File: src/rtl/snn_pkg.sv
// Shared types, defaults and arithmetic helpers for the spiking-network blocks.
package snn_pkg;

    // Default datapath width and firing threshold, shared with synapse parameters.
    localparam int WIDTH_DEFAULT  = 32;
    localparam int THRESH_DEFAULT = 32;

    // Widest datapath the saturating helper supports.
    localparam int SAT_MAXW = 64;

    typedef enum logic [1:0] {
        IDLE     = 2'd0,
        WAIT_COL = 2'd1,
        INTEG    = 2'd2,
        FIRE     = 2'd3
    } lif_state_t;

    typedef logic signed [SAT_MAXW:0] sat_wide_t;

    // Clamp a sign-extended WIDTH+1-bit sum into the range of a w-bit signed
    // value; the caller narrows the result back to w bits.
    function automatic sat_wide_t sat_add(input sat_wide_t sum, input int unsigned w);
        sat_wide_t hi;
        sat_wide_t lo;
        hi = (sat_wide_t'(1'b1) <<< (w - 32'd1)) - sat_wide_t'(1'b1);
        lo = -(sat_wide_t'(1'b1) <<< (w - 32'd1));
        if (sum > hi) begin
            sat_add = hi;
        end else if (sum < lo) begin
            sat_add = lo;
        end else begin
            sat_add = sum;
        end
    endfunction

endpackage

File: src/rtl/spike_delay_line.sv
// Programmable spike delay line: one new spike bit per shift, tap selects
// how many shifts ago the bit entered (0 = the bit entering right now).
module spike_delay_line #(
    parameter int MAX_DELAY = 8,
    parameter int DW        = (MAX_DELAY > 1) ? $clog2(MAX_DELAY) : 1
) (
    input  logic          clk,
    input  logic          rst,
    input  logic          shift_en,
    input  logic          din,
    input  logic [DW-1:0] sel,
    output logic          tap
);

    generate
        if (MAX_DELAY > 1) begin : g_line
            localparam logic [DW-1:0] LAST_SEL = DW'(MAX_DELAY - 1);

            // Only MAX_DELAY-1 history bits are stored; the incoming bit is tap 0.
            logic [MAX_DELAY-2:0] hist_r;
            logic [MAX_DELAY-1:0] taps_s;
            logic [MAX_DELAY-1:0] onehot_s;
            logic [DW-1:0]        sel_sat_s;

            // Clamp out-of-range selects to the deepest tap.
            always_comb begin
                sel_sat_s = sel;
                if (sel > LAST_SEL) begin
                    sel_sat_s = LAST_SEL;
                end else begin
                    sel_sat_s = sel;
                end
            end

            assign taps_s   = {hist_r, din};
            assign onehot_s = MAX_DELAY'(1'b1) << sel_sat_s;
            assign tap      = |(taps_s & onehot_s);

            // Shift history by one position on each enabled step.
            always_ff @(posedge clk) begin
                if (rst) begin
                    hist_r <= {(MAX_DELAY-1){1'b0}};
                end else if (shift_en) begin
                    hist_r <= taps_s[MAX_DELAY-2:0];
                end
            end
        end else begin : g_wire
            assign tap = din;
        end
    endgenerate

endmodule

File: src/rtl/lif_neuron.sv
// Leaky integrate-and-fire neuron fed by one crossbar column; emits a
// (optionally delayed) spike and a done pulse once per timestep.
module lif_neuron
    import snn_pkg::*;
#(
    parameter int                      WIDTH      = WIDTH_DEFAULT,
    parameter logic signed [WIDTH-1:0] THRESH     = WIDTH'(THRESH_DEFAULT),
    parameter int                      LEAK_SHIFT = 3,
    parameter int                      REFRACT    = 2,
    parameter int                      MAX_DELAY  = 8,
    parameter int                      DW         = (MAX_DELAY > 1) ? $clog2(MAX_DELAY) : 1
) (
    input  logic                    clk,
    input  logic                    rst,
    input  logic                    tick,
    input  logic                    col_done,
    input  logic signed [WIDTH-1:0] mac_in,
    input  logic [DW-1:0]           delay,
    output logic                    spk_out,
    output logic signed [WIDTH-1:0] v_mem,
    output logic                    done,
    output logic                    busy,
    output logic                    overrun
);

    localparam int RW = (REFRACT > 0) ? $clog2(REFRACT + 1) : 1;

    lif_state_t              state_r;
    lif_state_t              state_next_s;
    logic signed [WIDTH-1:0] v_r;
    logic signed [WIDTH-1:0] mac_r;
    logic signed [WIDTH-1:0] v_next_s;
    logic [RW-1:0]           refr_r;
    logic signed [WIDTH:0]   v_ext_s;
    logic signed [WIDTH:0]   leak_ext_s;
    logic signed [WIDTH:0]   mac_ext_s;
    logic signed [WIDTH:0]   sum_s;
    logic                    refr_active_s;
    logic                    fire_now_s;
    logic                    shift_en_s;
    logic                    tap_s;
    logic                    spk_r;
    logic                    done_r;
    logic                    busy_r;
    logic                    overrun_r;

    // Leak, integrate and saturate; the sum cannot overflow WIDTH+1 bits.
    always_comb begin
        v_ext_s   = {v_r[WIDTH-1], v_r};
        mac_ext_s = {mac_r[WIDTH-1], mac_r};
        if (LEAK_SHIFT == 0) begin
            leak_ext_s = {(WIDTH+1){1'b0}};
        end else begin
            leak_ext_s = v_ext_s >>> LEAK_SHIFT;
        end
        sum_s         = v_ext_s - leak_ext_s + mac_ext_s;
        v_next_s      = WIDTH'(sat_add(sat_wide_t'(sum_s), WIDTH));
        refr_active_s = (refr_r != {RW{1'b0}});
        if (refr_active_s) begin
            fire_now_s = 1'b0;
        end else begin
            fire_now_s = (v_next_s >= THRESH);
        end
    end

    // Next-state logic of the timestep sequencer.
    always_comb begin
        state_next_s = state_r;
        case (state_r)
            IDLE: begin
                if (tick) begin
                    state_next_s = WAIT_COL;
                end else begin
                    state_next_s = IDLE;
                end
            end
            WAIT_COL: begin
                if (col_done) begin
                    state_next_s = INTEG;
                end else begin
                    state_next_s = WAIT_COL;
                end
            end
            INTEG:   state_next_s = FIRE;
            FIRE:    state_next_s = IDLE;
            default: state_next_s = IDLE;
        endcase
    end

    // State register.
    always_ff @(posedge clk) begin
        if (rst) begin
            state_r <= IDLE;
        end else begin
            state_r <= state_next_s;
        end
    end

    // Membrane, refractory counter and output pulses; results of the INTEG
    // cycle are registered so done/spk_out are visible during FIRE.
    always_ff @(posedge clk) begin
        if (rst) begin
            v_r       <= {WIDTH{1'b0}};
            mac_r     <= {WIDTH{1'b0}};
            refr_r    <= {RW{1'b0}};
            spk_r     <= 1'b0;
            done_r    <= 1'b0;
            busy_r    <= 1'b0;
            overrun_r <= 1'b0;
        end else begin
            spk_r  <= 1'b0;
            done_r <= 1'b0;
            busy_r <= (state_next_s != IDLE);
            if (tick && (state_r != IDLE)) begin
                overrun_r <= 1'b1;
            end
            if ((state_r == WAIT_COL) && col_done) begin
                mac_r <= mac_in;
            end
            if (state_r == INTEG) begin
                done_r <= 1'b1;
                spk_r  <= tap_s;
                if (refr_active_s) begin
                    refr_r <= refr_r - RW'(1);
                end else if (fire_now_s) begin
                    v_r    <= {WIDTH{1'b0}};
                    refr_r <= RW'(REFRACT);
                end else begin
                    v_r <= v_next_s;
                end
            end
        end
    end

    assign shift_en_s = (state_r == INTEG);

    spike_delay_line #(
        .MAX_DELAY (MAX_DELAY),
        .DW        (DW)
    ) u_delay (
        .clk      (clk),
        .rst      (rst),
        .shift_en (shift_en_s),
        .din      (fire_now_s),
        .sel      (delay),
        .tap      (tap_s)
    );

    assign spk_out = spk_r;
    assign v_mem   = v_r;
    assign done    = done_r;
    assign busy    = busy_r;
    assign overrun = overrun_r;

endmodule

File: config.mk
export PLATFORM = asap7
export DESIGN_NAME = lif_neuron
export DESIGN_NICKNAME = d
export VERILOG_FILES = /design/src/rtl/snn_pkg.sv /design/src/rtl/spike_delay_line.sv /design/src/rtl/lif_neuron.sv
export SDC_FILE = /design/constraint.sdc
export NUM_CORES = 1
export LEC_CHECK = 0
export BUFFER_PORTS_ARGS = -buffer_cell BUFx2_ASAP7_75t_R
export CAP_MARGIN = 0
export CORE_ASPECT_RATIO = 1.5
export CORE_UTILIZATION = 60
export CORNER = BC
export CTS_CLUSTER_DIAMETER = 40
export DETAILED_ROUTE_END_ITERATION = 12
export HOLD_SLACK_MARGIN = 6.0
export PLACE_DENSITY = 0.93
export REMOVE_ABC_BUFFERS = 1
export SYNTH_ARGS = -nofsm -noshare
export SYNTH_HDL_FRONTEND = slang
export SYNTH_HIERARCHICAL = 1
export SYNTH_MINIMUM_KEEP_SIZE = 0
export SYNTH_SLANG_ARGS = --single-unit
File: constraint.sdc
# times in ps, capacitances in fF
create_clock -name clk -period 625 [get_ports clk]
set_clock_uncertainty 5 [all_clocks]
set_input_delay 125 -clock clk [delete_from_list [all_inputs] [get_ports clk]]
set_output_delay 125 -clock clk [all_outputs]
set_load 0.5 [all_outputs]
==> qor.yml, run 1 <==
status: "complete, no violations"
ys_warn_count: 33
slew_headroom: 0.248
ant_nets: 0
ios: 75
synthAdderAreaFrac: 0.119
hold_ws_ps: 39.1
post-route-drc-count: 0
nFillCells: 763
core_um2: 154
cts_tree: "done"
cp.arrival_ps: 593
power_frac_comb: 0.784
final_cell_area_um2: 104
dr.first_iter.drc_count: 220
async_flop_share: 0
io_buffers: 74
worstMarginPinSlew_ps: 241
holdBufCountCts: 0
crit_required_ps: 670
via_count: 7194
rsz0062_at_grt: "false"
p_leak_uw: 0.0714
globalRouteOverflowTotal: 0
peakVddDrop_mv: 5.40
place_hpwl_um: 1610
diodes: 0
sequentialPowerShare: 0.124
wl_per_cell_um: 2.29
path_class: "flip-flop to flip-flop"
htree_levels: 3
maxSlewViolCount: 0
rows: 56
syn_to_final_growth_pct: 9.94
cts_sinks: 79
hp-class: "flip-flop to flip-flop"
final_cell_mix: "79 x DFFHQNx1, 74 x BUFx2, 66 x NAND2x1, 60 x AND2x2, 59 x OA211x2"
clk_pin_slew_worst_paths_ps: 21
gp_congestion: 0.675
grt_pass1_vias: 6773
synth_compound_area_frac: 0.275
drive_above_1_share: 0.466
ys_ff_latch: 79
drt_wl_total_um: 2060
hold_violations: 0
grt_first_pass_wirelength_um: 3250
dp_slack_ps: 81.2
clk_path_buf_depth: 2
synth_area_um2: 94.4
p_per_area_nw_per_um2: 19200
dr.pass1.iters: 4
p_int_uw: 1090
die_area_um2: 212
cts_root_buf: "BUFx4"
worst_setup_path_end_kind: "flip-flop"
synth_xor_xnor_area_share: 0.0989
die_w_um: 12.2
start_util: 0.611
synth_top_flop_cell: "DFFHQNx1"
ys_seq_area_frac: 0.244
grtUsageTotal: 0.118
post_cts_resized: 0
finalSetupViolCount: 0
synth_cell_type_count: 47
synth_simple_gate_area_frac: 0.208
drv_cap: 0
power_uw: 1990
cp-start-kind: "flip-flop"
grt_max_degree: 66
die_h_um: 17.4
crit_fanout: 11
postCtsSetupBuffers: 0
fin_nets: 852
p_sw_frac: 0.452
finalCritPeriodShare: 0.878
fin_crit_ps: 549
postPlaceCellArea_um2: 101
final.setup.tns_ps: 0
fmax_ghz: 1.82
numCtsBuffers: 9
clock_latency_ps: 50
vias_per_cell: 8.00
final_common_cell: "DFFHQNx1"
switchingPower_uw: 899
syn_area_per_cell_um2: 0.131
synth_comb_area_leader: "compound AO/OA/AOI/OAI gates"
setup_ws_ps: 76.4
synthCells: 723
clock_power_share: 0.092
Yosys cell counts, types with 16 or more instances:
library cell	n	area, um^2
AND2x2	60	5.25
AND3x1	25	2.19
AO21x1	57	4.99
BUFx2	21	1.53
DFFHQNx1	79	23.0
FAx1	31	6.33
INVx1	55	2.41
MAJx2	37	4.86
NAND2x1	66	5.77
OA211x2	59	6.88
OA21x2	17	1.74
OAI22x1	16	2.33
XNOR2x2	17	2.73
XOR2x2	39	6.25
worst max-delay path: stages (launching register included):
cell and delay (ps):
DFFHQNx1 46, INVx1 21, FAx1 103, XOR2x1 35, AND4x2 36, NOR2x1 14, OA211x2 35, OA21x2 20
OR3x1 52, OR5x1 41, OR5x2 50, NAND2x2 13, INVx2 7, AND2x2 15, OR3x1 22, AO31x2 16
AND2x2 14
cell families (layout without fill, tap and decap cells):
kind of cell | Yosys count | count (layout)
DFF | 79 | 79
xor gates and xnor gates | 58 | 58
adders and majority gates | 68 | 68
and+or+nand+nor | 215 | 215
AOI/OAI and AO/OA | 216 | 216
buffers and inverters | 87 | 151
layout make-up:
type	count	area, um^2	share of cell area
Inverter	58	2.60	0.0250
Clock inverter	4	0.816	0.00787
Clock buffer	12	2.23	0.0215
Tap cell	112	3.27	0.0315
Multi-Input combinational cell	557	66.1	0.638
Timing Repair Buffer	77	5.66	0.0545
Sequential cell	79	23.0	0.222
registers in the layout, indices dropped and copies added (netlist names):
name                   flops
mac_r                     32
v_mem                     32
u_delay/g_line.hist_r      7
refr_r                     2
state_r                    2
busy                       1
done                       1
overrun                    1
spk_out                    1
power by group through the flow:
stage	Clock (uW)	Combinational (uW)	Sequential (uW)
final	184	1560	246
after global routing	191	1600	247
after CTS	185	1540	246
after detailed placement	0	1530	254
after global placement	0	1520	254
after floorplan	0	1360	251
metrics by stage:
step | std cells | utilization
finish | 899 | 0.672
global route | 899 | 0.672
CTS | 899 | 0.672
detailed placement | 883 | 0.652
global placement | 883 | 0.652
floorplan | 694 | -
worst paths after layout:
kind | from | endpoint | slack, ps | cells past startpoint
max | v_mem[16] | spk_out | 76 | 16
min | v_mem[26] | v_mem[26] | 39 | 1
max reg2reg | v_mem[16] | spk_out | 76 | 16
min reg2reg | v_mem[26] | v_mem[26] | 39 | 1
routing by layer:
metal  wire length (um)  vias to the layer above  track usage
M1                    -                     2630            -
M2                  606                     3879        0.237
M3                 1110                      569        0.267
M4                  239                      114       0.0273
M5                   98                        2       0.0388
M6                    1                        0            0
M7                    0                        -            0
Power figures use the tool's default switching activity.
==> inputs of run 2 (changes only) <==
--- a/config.mk
+++ b/config.mk
@@ -10,3 +10,3 @@
 export CORE_ASPECT_RATIO = 1.5
-export CORE_UTILIZATION = 60
+export CORE_UTILIZATION = 65
 export CORNER = BC
@@ -15,3 +15,3 @@
 export HOLD_SLACK_MARGIN = 6.0
-export PLACE_DENSITY = 0.93
+export PLACE_DENSITY = 0.95
 export REMOVE_ABC_BUFFERS = 1
==> constraint.sdc (replaced) <==
# times in ps, capacitances in fF
create_clock -name clk -period 650 [get_ports clk]
set_clock_uncertainty 5 [all_clocks]
set_input_delay 130 -clock clk [delete_from_list [all_inputs] [get_ports clk]]
set_output_delay 130 -clock clk [all_outputs]
set_load 2 [all_outputs]
==> run 2 against run 1 <==
Against the previous run: die area shrank 6.6%; first-iteration DRC count shrank 10%; fmax shrank 0.43%; clock power shrank 18%; utilization grew 5.1 points; cell count shrank 0.44%; critical endpoint unchanged; largest power group unchanged; highest routed layer unchanged.
==> qor.yml, run 2 (synthesis results as in run 1) <==
status: "complete, no violations"  # unchanged
finalSetupViolCount: 0  # unchanged
die_area_um2: 198  # was 212 um^2
drive_above_1_share: 0.466  # unchanged
crit_fanout: 7  # was 11
diodes: 0  # unchanged
ios: 75  # unchanged
final_cell_area_um2: 103  # was 104 um^2
gp_congestion: 0.684  # was 0.675
final_cells: 895  # was 899
globalRouteOverflowTotal: 0  # unchanged
crit_required_ps: 693  # was 670 ps
post_cts_resized: 0  # unchanged
p_per_area_nw_per_um2: 18400  # was 19200 nW/um^2
wl_m2_um: 624  # was 606 um
wl_m4_um: 212  # was 239 um
slew_headroom: 0.239  # was 0.248
drv_cap: 0  # unchanged
io_buffers: 74  # unchanged
die_w_um: 11.8  # was 12.2 um
drt_wl_total_um: 2140  # was 2060 um
fmax_ghz: 1.82  # about the same
dr.first_iter.drc_count: 198  # was 220
grt_pass1_vias: 7002  # was 6773
holdBufCountCts: 0  # unchanged
cp-start-kind: "flip-flop"  # unchanged
vias_per_cell: 8.19  # was 8.00
postCtsSetupBuffers: 0  # unchanged
dr.pass1.iters: 4  # unchanged
clock_latency_ps: 50  # about the same
final_common_cell: "DFFHQNx1"  # unchanged
nFillCells: 656  # was 763
numCtsBuffers: 9  # unchanged
final_cell_mix: "79 x DFFHQNx1, 74 x BUFx2, 66 x NAND2x1, 60 x AND2x2, 59 x OA211x2"  # unchanged
final.setup.tns_ps: 0  # unchanged
peakVddDrop_mv: 5.81  # was 5.40 mV
worst_setup_path_end_kind: "flip-flop"  # unchanged
syn_to_final_growth_pct: 9.29  # was 9.94%
postPlaceCellArea_um2: 101  # about the same
via_count: 7333  # was 7194
cts_sinks: 79  # unchanged
cts_tree: "done"  # unchanged
place_hpwl_um: 1660  # was 1610 um
grt_first_pass_wirelength_um: 3380  # was 3250 um
hp-class: "flip-flop to flip-flop"  # unchanged
path_class: "flip-flop to flip-flop"  # unchanged
fin_crit_ps: 551  # was 549 ps
multiInputGateArea_um2: 66.1  # unchanged
hold_violations: 0  # unchanged
cts_root_buf: "BUFx4"  # unchanged
rsz0062_at_grt: "false"  # unchanged
grtUsageTotal: 0.131  # was 0.118
fin_nets: 852  # unchanged
start_util: 0.662  # was 0.611
wl_per_cell_um: 2.39  # was 2.29 um
ant_nets: 0  # unchanged
p_leak_uw: 0.0708  # was 0.0714 uW
worstMarginPinSlew_ps: 243  # was 241 ps
htree_levels: 3  # unchanged
rows: 54  # was 56
clk_pin_slew_worst_paths_ps: 22  # was 21 ps
cp.arrival_ps: 594  # was 593 ps
dp_cells: 879  # was 883
wl_m3_um: 1190  # was 1110 um
core_um2: 143  # was 154 um^2
clk_path_buf_depth: 2  # unchanged
maxSlewViolCount: 0  # unchanged
post-route-drc-count: 0  # unchanged
seqCellArea_um2: 23.0  # unchanged
grt_max_degree: 66  # unchanged
finalCritPeriodShare: 0.848  # was 0.878
die_h_um: 16.8  # was 17.4 um
==> run 2: layer usage <==
metal	part of all wire	GRT usage	vias up
M4	0.099	0.0252	112
M7	0	0	-
M6	0.00094	0	0
M1	-	-	2632
M5	0.049	0.0442	4
M2	0.29	0.257	4003
M3	0.56	0.304	582
==> run 2: metrics by stage <==
| step | total power (uW) | util | setup WS (ps) | hold slack (ps) |
|---|---|---|---|---|
| 6_report | 1900 | 0.724 | 99.1 | 39.3 |
| 2_1_floorplan | 1560 | - | 75.7 | 37.4 |
| 3_5_place_dp | 1730 | 0.706 | 108 | 38.7 |
| 3_3_place_gp | 1710 | 0.706 | 119 | 38.5 |
| 5_1_grt | 1940 | 0.724 | 86.0 | 40.4 |
| 4_1_cts | 1880 | 0.724 | 105 | 39.0 |
==> run 2: critical path, cell delays in order, from the launching register on <==
cell,delay [ps]
DFFHQNx1,55
INVx1,20
FAx1,99
XOR2x2,43
AND4x1,28
AND2x2,18
AOI221x1,36
OA31x2,30
XNOR2x1,20
OR4x1,26
OR5x1,34
OR5x2,45
NAND2x2,13
INVx2,7
AND2x2,15
OR3x1,22
AO31x2,16
AND2x2,14
==> run 2: area by class of cell <==
class	instances	share of cell area
timing repair buffer	77	0.0549
clock buffer	11	0.0154
tap	108	0.0305
multi-input combinational	557	0.641
sequential	79	0.223
inverter	58	0.0252
clock inverter	5	0.00933
==> run 2: final timing paths <==
kind	startpoint	endpoint	slack (ps)	cells past startpoint
max	v_mem[15]	spk_out	99	17
min	v_mem[23]	v_mem[23]	39	1
max reg2reg	v_mem[15]	spk_out	99	17
min reg2reg	v_mem[23]	v_mem[23]	39	1
==> run 2: power by group <==
group	internal, uW	switching [uW]	leakage (uW)
registers	214	23.1	0.0129
logic	734	779	0.0561
clock network	71.0	79.5	0.00180
==> inputs of run 3 (changes only) <==
- ABC_AREA: default -> 1
- CORE_UTILIZATION: 65 -> 55
- PLACE_DENSITY: 0.95 -> 0.89
- clock period: 650 -> 480 ps (I/O delays scaled with it)
==> run 3 against run 2 <==
Against the previous run: total power increased by 46%; count of clock-buffer cells in the layout decreased by 1; via count increased by 1.6%; synthesized cell count increased by 22%; global-route usage decreased by 2.4 points; highest routed layer is now M5; sequential power increased by 30%; cell count increased by 23%; cell area increased by 13%; die area increased by 26%; largest power group unchanged.
==> qor.yml, run 3 <==
power_uw: 2770  # was 1900 uW
fmax_ghz: 2.13  # was 1.82 GHz
die_h_um: 18.9  # was 16.8 um
fin_crit_ps: 470  # was 551 ps
core_um2: 188  # was 143 um^2
synth_most_common_cell: "INVx1"  # was DFFHQNx1
rows: 62  # was 54
final_cells: 1098  # was 895
cts_sinks: 79  # unchanged
clock_power_share: 0.066  # was 0.079
path_class: "flip-flop to flip-flop"  # unchanged
nFillCells: 978  # was 656
syn_area_per_cell_um2: 0.119  # was 0.131 um^2
post-route-drc-count: 0  # unchanged
clk_path_buf_depth: 2  # unchanged
r2r_start: "v_mem[6]"  # was v_mem[15]
crit_fanout: 10  # was 7
p_sw_frac: 0.530  # was 0.464
drive_above_1_share: 0.351  # was 0.466
postPlaceCellArea_um2: 112  # was 101 um^2
ios: 75  # unchanged
worstMarginPinSlew_ps: 242  # was 243 ps
fin_nets: 1039  # was 852
status: "complete, no violations"  # unchanged
synth.largest_area_cell: "DFFHQNx1"  # unchanged
synth_top_flop_cell: "DFFHQNx1"  # unchanged
grtUsageTotal: 0.108  # was 0.131
sequentialPowerShare: 0.112  # was 0.125
drt_wl_total_um: 2190  # was 2140 um
slew_headroom: 0.244  # was 0.239
maxSlewViolCount: 0  # unchanged
hold_ws_ps: 30.2  # was 39.3 ps
die_w_um: 13.3  # was 11.8 um
grt_first_pass_wirelength_um: 3460  # was 3380 um
clock_latency_ps: 51  # was 50 ps
synth_cell_type_count: 30  # was 47
synth.top_cells.by_count: "129 x INVx1, 127 x NAND2x1, 89 x AOI21x1"  # was 79 x DFFHQNx1, 66 x NAND2x1, 60 x AND2x2
numCtsBuffers: 9  # unchanged
io_buffers: 74  # unchanged
cts_tree: "done"  # unchanged
finalSetupViolCount: 0  # unchanged
synth_area_um2: 105  # was 94.4 um^2
syn_to_final_growth_pct: 11.7  # was 9.29%
drv_cap: 0  # unchanged
vias_per_cell: 6.78  # was 8.19
ant_nets: 0  # unchanged
p_int_uw: 1300  # was 1020 uW
finalCritPeriodShare: 0.980  # was 0.848
ys_ff_latch: 79  # unchanged
synth_top_area_share: 0.220  # was 0.244
place_hpwl_um: 1770  # was 1660 um
hold_violations: 0  # unchanged
cts_root_buf: "BUFx4"  # unchanged
cp-start-kind: "flip-flop"  # unchanged
htree_levels: 3  # unchanged
globalRouteOverflowTotal: 0  # unchanged
via_count: 7448  # was 7333
final_common_cell: "NAND2x1"  # was DFFHQNx1
holdCritStartpoint: "u_delay/g_line.hist_r[4]"  # was v_mem[23]
p_per_area_nw_per_um2: 23700  # was 18400 nW/um^2
ys_seq_area_frac: 0.220  # was 0.244
ff2ff_path_depth: 23  # was 17
dp_cells: 1062  # was 879
gp_congestion: 0.635  # was 0.684
worst_setup_path_end_kind: "flip-flop"  # unchanged
power_frac_comb: 0.823  # was 0.796
synth_area_leaders: "DFFHQNx1 22%, NAND2x1 11%, AOI21x1 9.9%"  # was DFFHQNx1 24%, OA211x2 7.3%, FAx1 6.7%
wl_per_cell_um: 1.99  # was 2.39 um
dr.pass1.iters: 4  # unchanged
p_leak_uw: 0.0793  # was 0.0708 uW
die_area_um2: 251  # was 198 um^2
rrSetupSlack_ps: 10  # was 99 ps
synthCells: 882  # was 723
crit_required_ps: 516  # was 693 ps
holdBufCountCts: 0  # unchanged
grt_max_degree: 63  # was 66
cp.arrival_ps: 506  # was 594 ps
grt_pass1_vias: 7239  # was 7002
clk_pin_slew_worst_paths_ps: 22  # about the same
switchingPower_uw: 1470  # was 882 uW
hold_depth: 1  # unchanged
final_cell_mix: "127 x NAND2x1, 121 x INVx1, 89 x AOI21x1, 79 x DFFHQNx1, 74 x BUFx2"  # was 79 x DFFHQNx1, 74 x BUFx2, 66 x NAND2x1, 60 x AND2x2, 59 x OA211x2
diodes: 0  # unchanged
whs_endpoint: "u_delay/g_line.hist_r[5]"  # was v_mem[23]
regToRegEndpoint: "spk_out"  # unchanged
start_util: 0.557  # was 0.662
peakVddDrop_mv: 9.79  # was 5.81 mV
dr.first_iter.drc_count: 147  # was 198
hp-class: "flip-flop to flip-flop"  # unchanged
final_cell_area_um2: 117  # was 103 um^2
ys_warn_count: 33  # unchanged
async_flop_share: 0  # unchanged
-- run 3: changes by cell type in the layout (fill, tap and decap cells not counted), moves of 32 or more --
cell / previous run / this run
AOI21x1: 9 / 89
INVx1: 55 / 121
MAJx2: 37 / 5
NAND2x1: 66 / 127
NAND3x1: 0 / 33
NOR2x1: 13 / 55
OAI21x1: 8 / 56
-- run 3: logic make-up after synthesis --
group | after synthesis | synth area share
simple gates | 291 | 0.272
buf+inv | 167 | 0.0838
flops | 79 | 0.220
compound gates | 246 | 0.261
xor+xnor | 63 | 0.0965
fa+ha+maj | 36 | 0.0667
-- run 3: timing repair --
action	4_1_cts	5_1_grt
setup buffers	0	20
endpoints found under the hold margin	0	0
endpoints found under the setup margin	0	26
resized for setup	0	10
-- run 3: power groups by stage --
stage          Sequential, uW  Combinational [uW]  Clock (uW)
2_1_floorplan             318                1960           0
6_report                  309                2280         182
5_1_grt                   310                2340         191
3_3_place_gp              320                2200           0
3_5_place_dp              320                2220           0
4_1_cts                   310                2230         183
-- run 3: layer usage --
metal / up-vias / global-route usage / wire length [um]
M1: 2925 / - / -
M2: 4066 / 0.194 / 675
M3: 373 / 0.259 / 1270
M4: 84 / 0.0185 / 130
M5: 0 / 0.0454 / 111
M6: 0 / 0 / 0
M7: - / 0 / 0
-- run 3: cell type report --
cell class	instances	area (um^2)	area share
sequential	79	23.0	0.197
tap	124	3.62	0.0309
timing repair buffer	109	8.66	0.0740
clock inverter	6	1.55	0.0132
multi-input combinational	636	72.9	0.623
inverter	134	6.08	0.0520
clock buffer	10	1.15	0.00985
-- run 3: worst max-delay path, stage by stage (launching register included) --
cell	delay (ps)
DFFHQNx1	47
INVx1	23
FAx1	64
XOR2x2	35
AO21x1	20
AOI21x1	13
OAI21x1	20
AOI21x1	17
OAI21x1	14
BUFx3	18
OAI21x1	13
BUFx4f	23
OAI21x1	12
NOR2x1	12
NAND2x1	12
NOR2x1	9
NAND2x1	11
OAI21x1	14
NOR2x1	17
OAI21x1	9
NOR2x1	10
OAI21x1	10
NAND2x2	10
AND3x1	18
-- run 3: how the worst max path moves through the flow --
| stage | from | endpoint | slack [ps] | cells past startpoint |
|---|---|---|---|---|
| after detailed placement | v_mem[9] | spk_out | 5 | 23 |
| after floorplan | v_mem[4] | spk_out | -163 | 21 |
| after CTS | v_mem[31] | spk_out | 4 | 24 |
| after global placement | v_mem[31] | spk_out | 13 | 24 |
| after global routing | v_mem[6] | spk_out | -0.8 | 23 |
| final | v_mem[6] | spk_out | 10 | 23 |
-- run 3: stage by stage --
step,worst slack (ps),setup TNS (ps),utilization
finish,9.66,0,0.622
floorplan,-163,-3398,-
global route,-0.836,-0.836,0.622
detailed placement,5.16,0,0.597
global placement,13.1,0,0.597
CTS,3.62,0,0.612
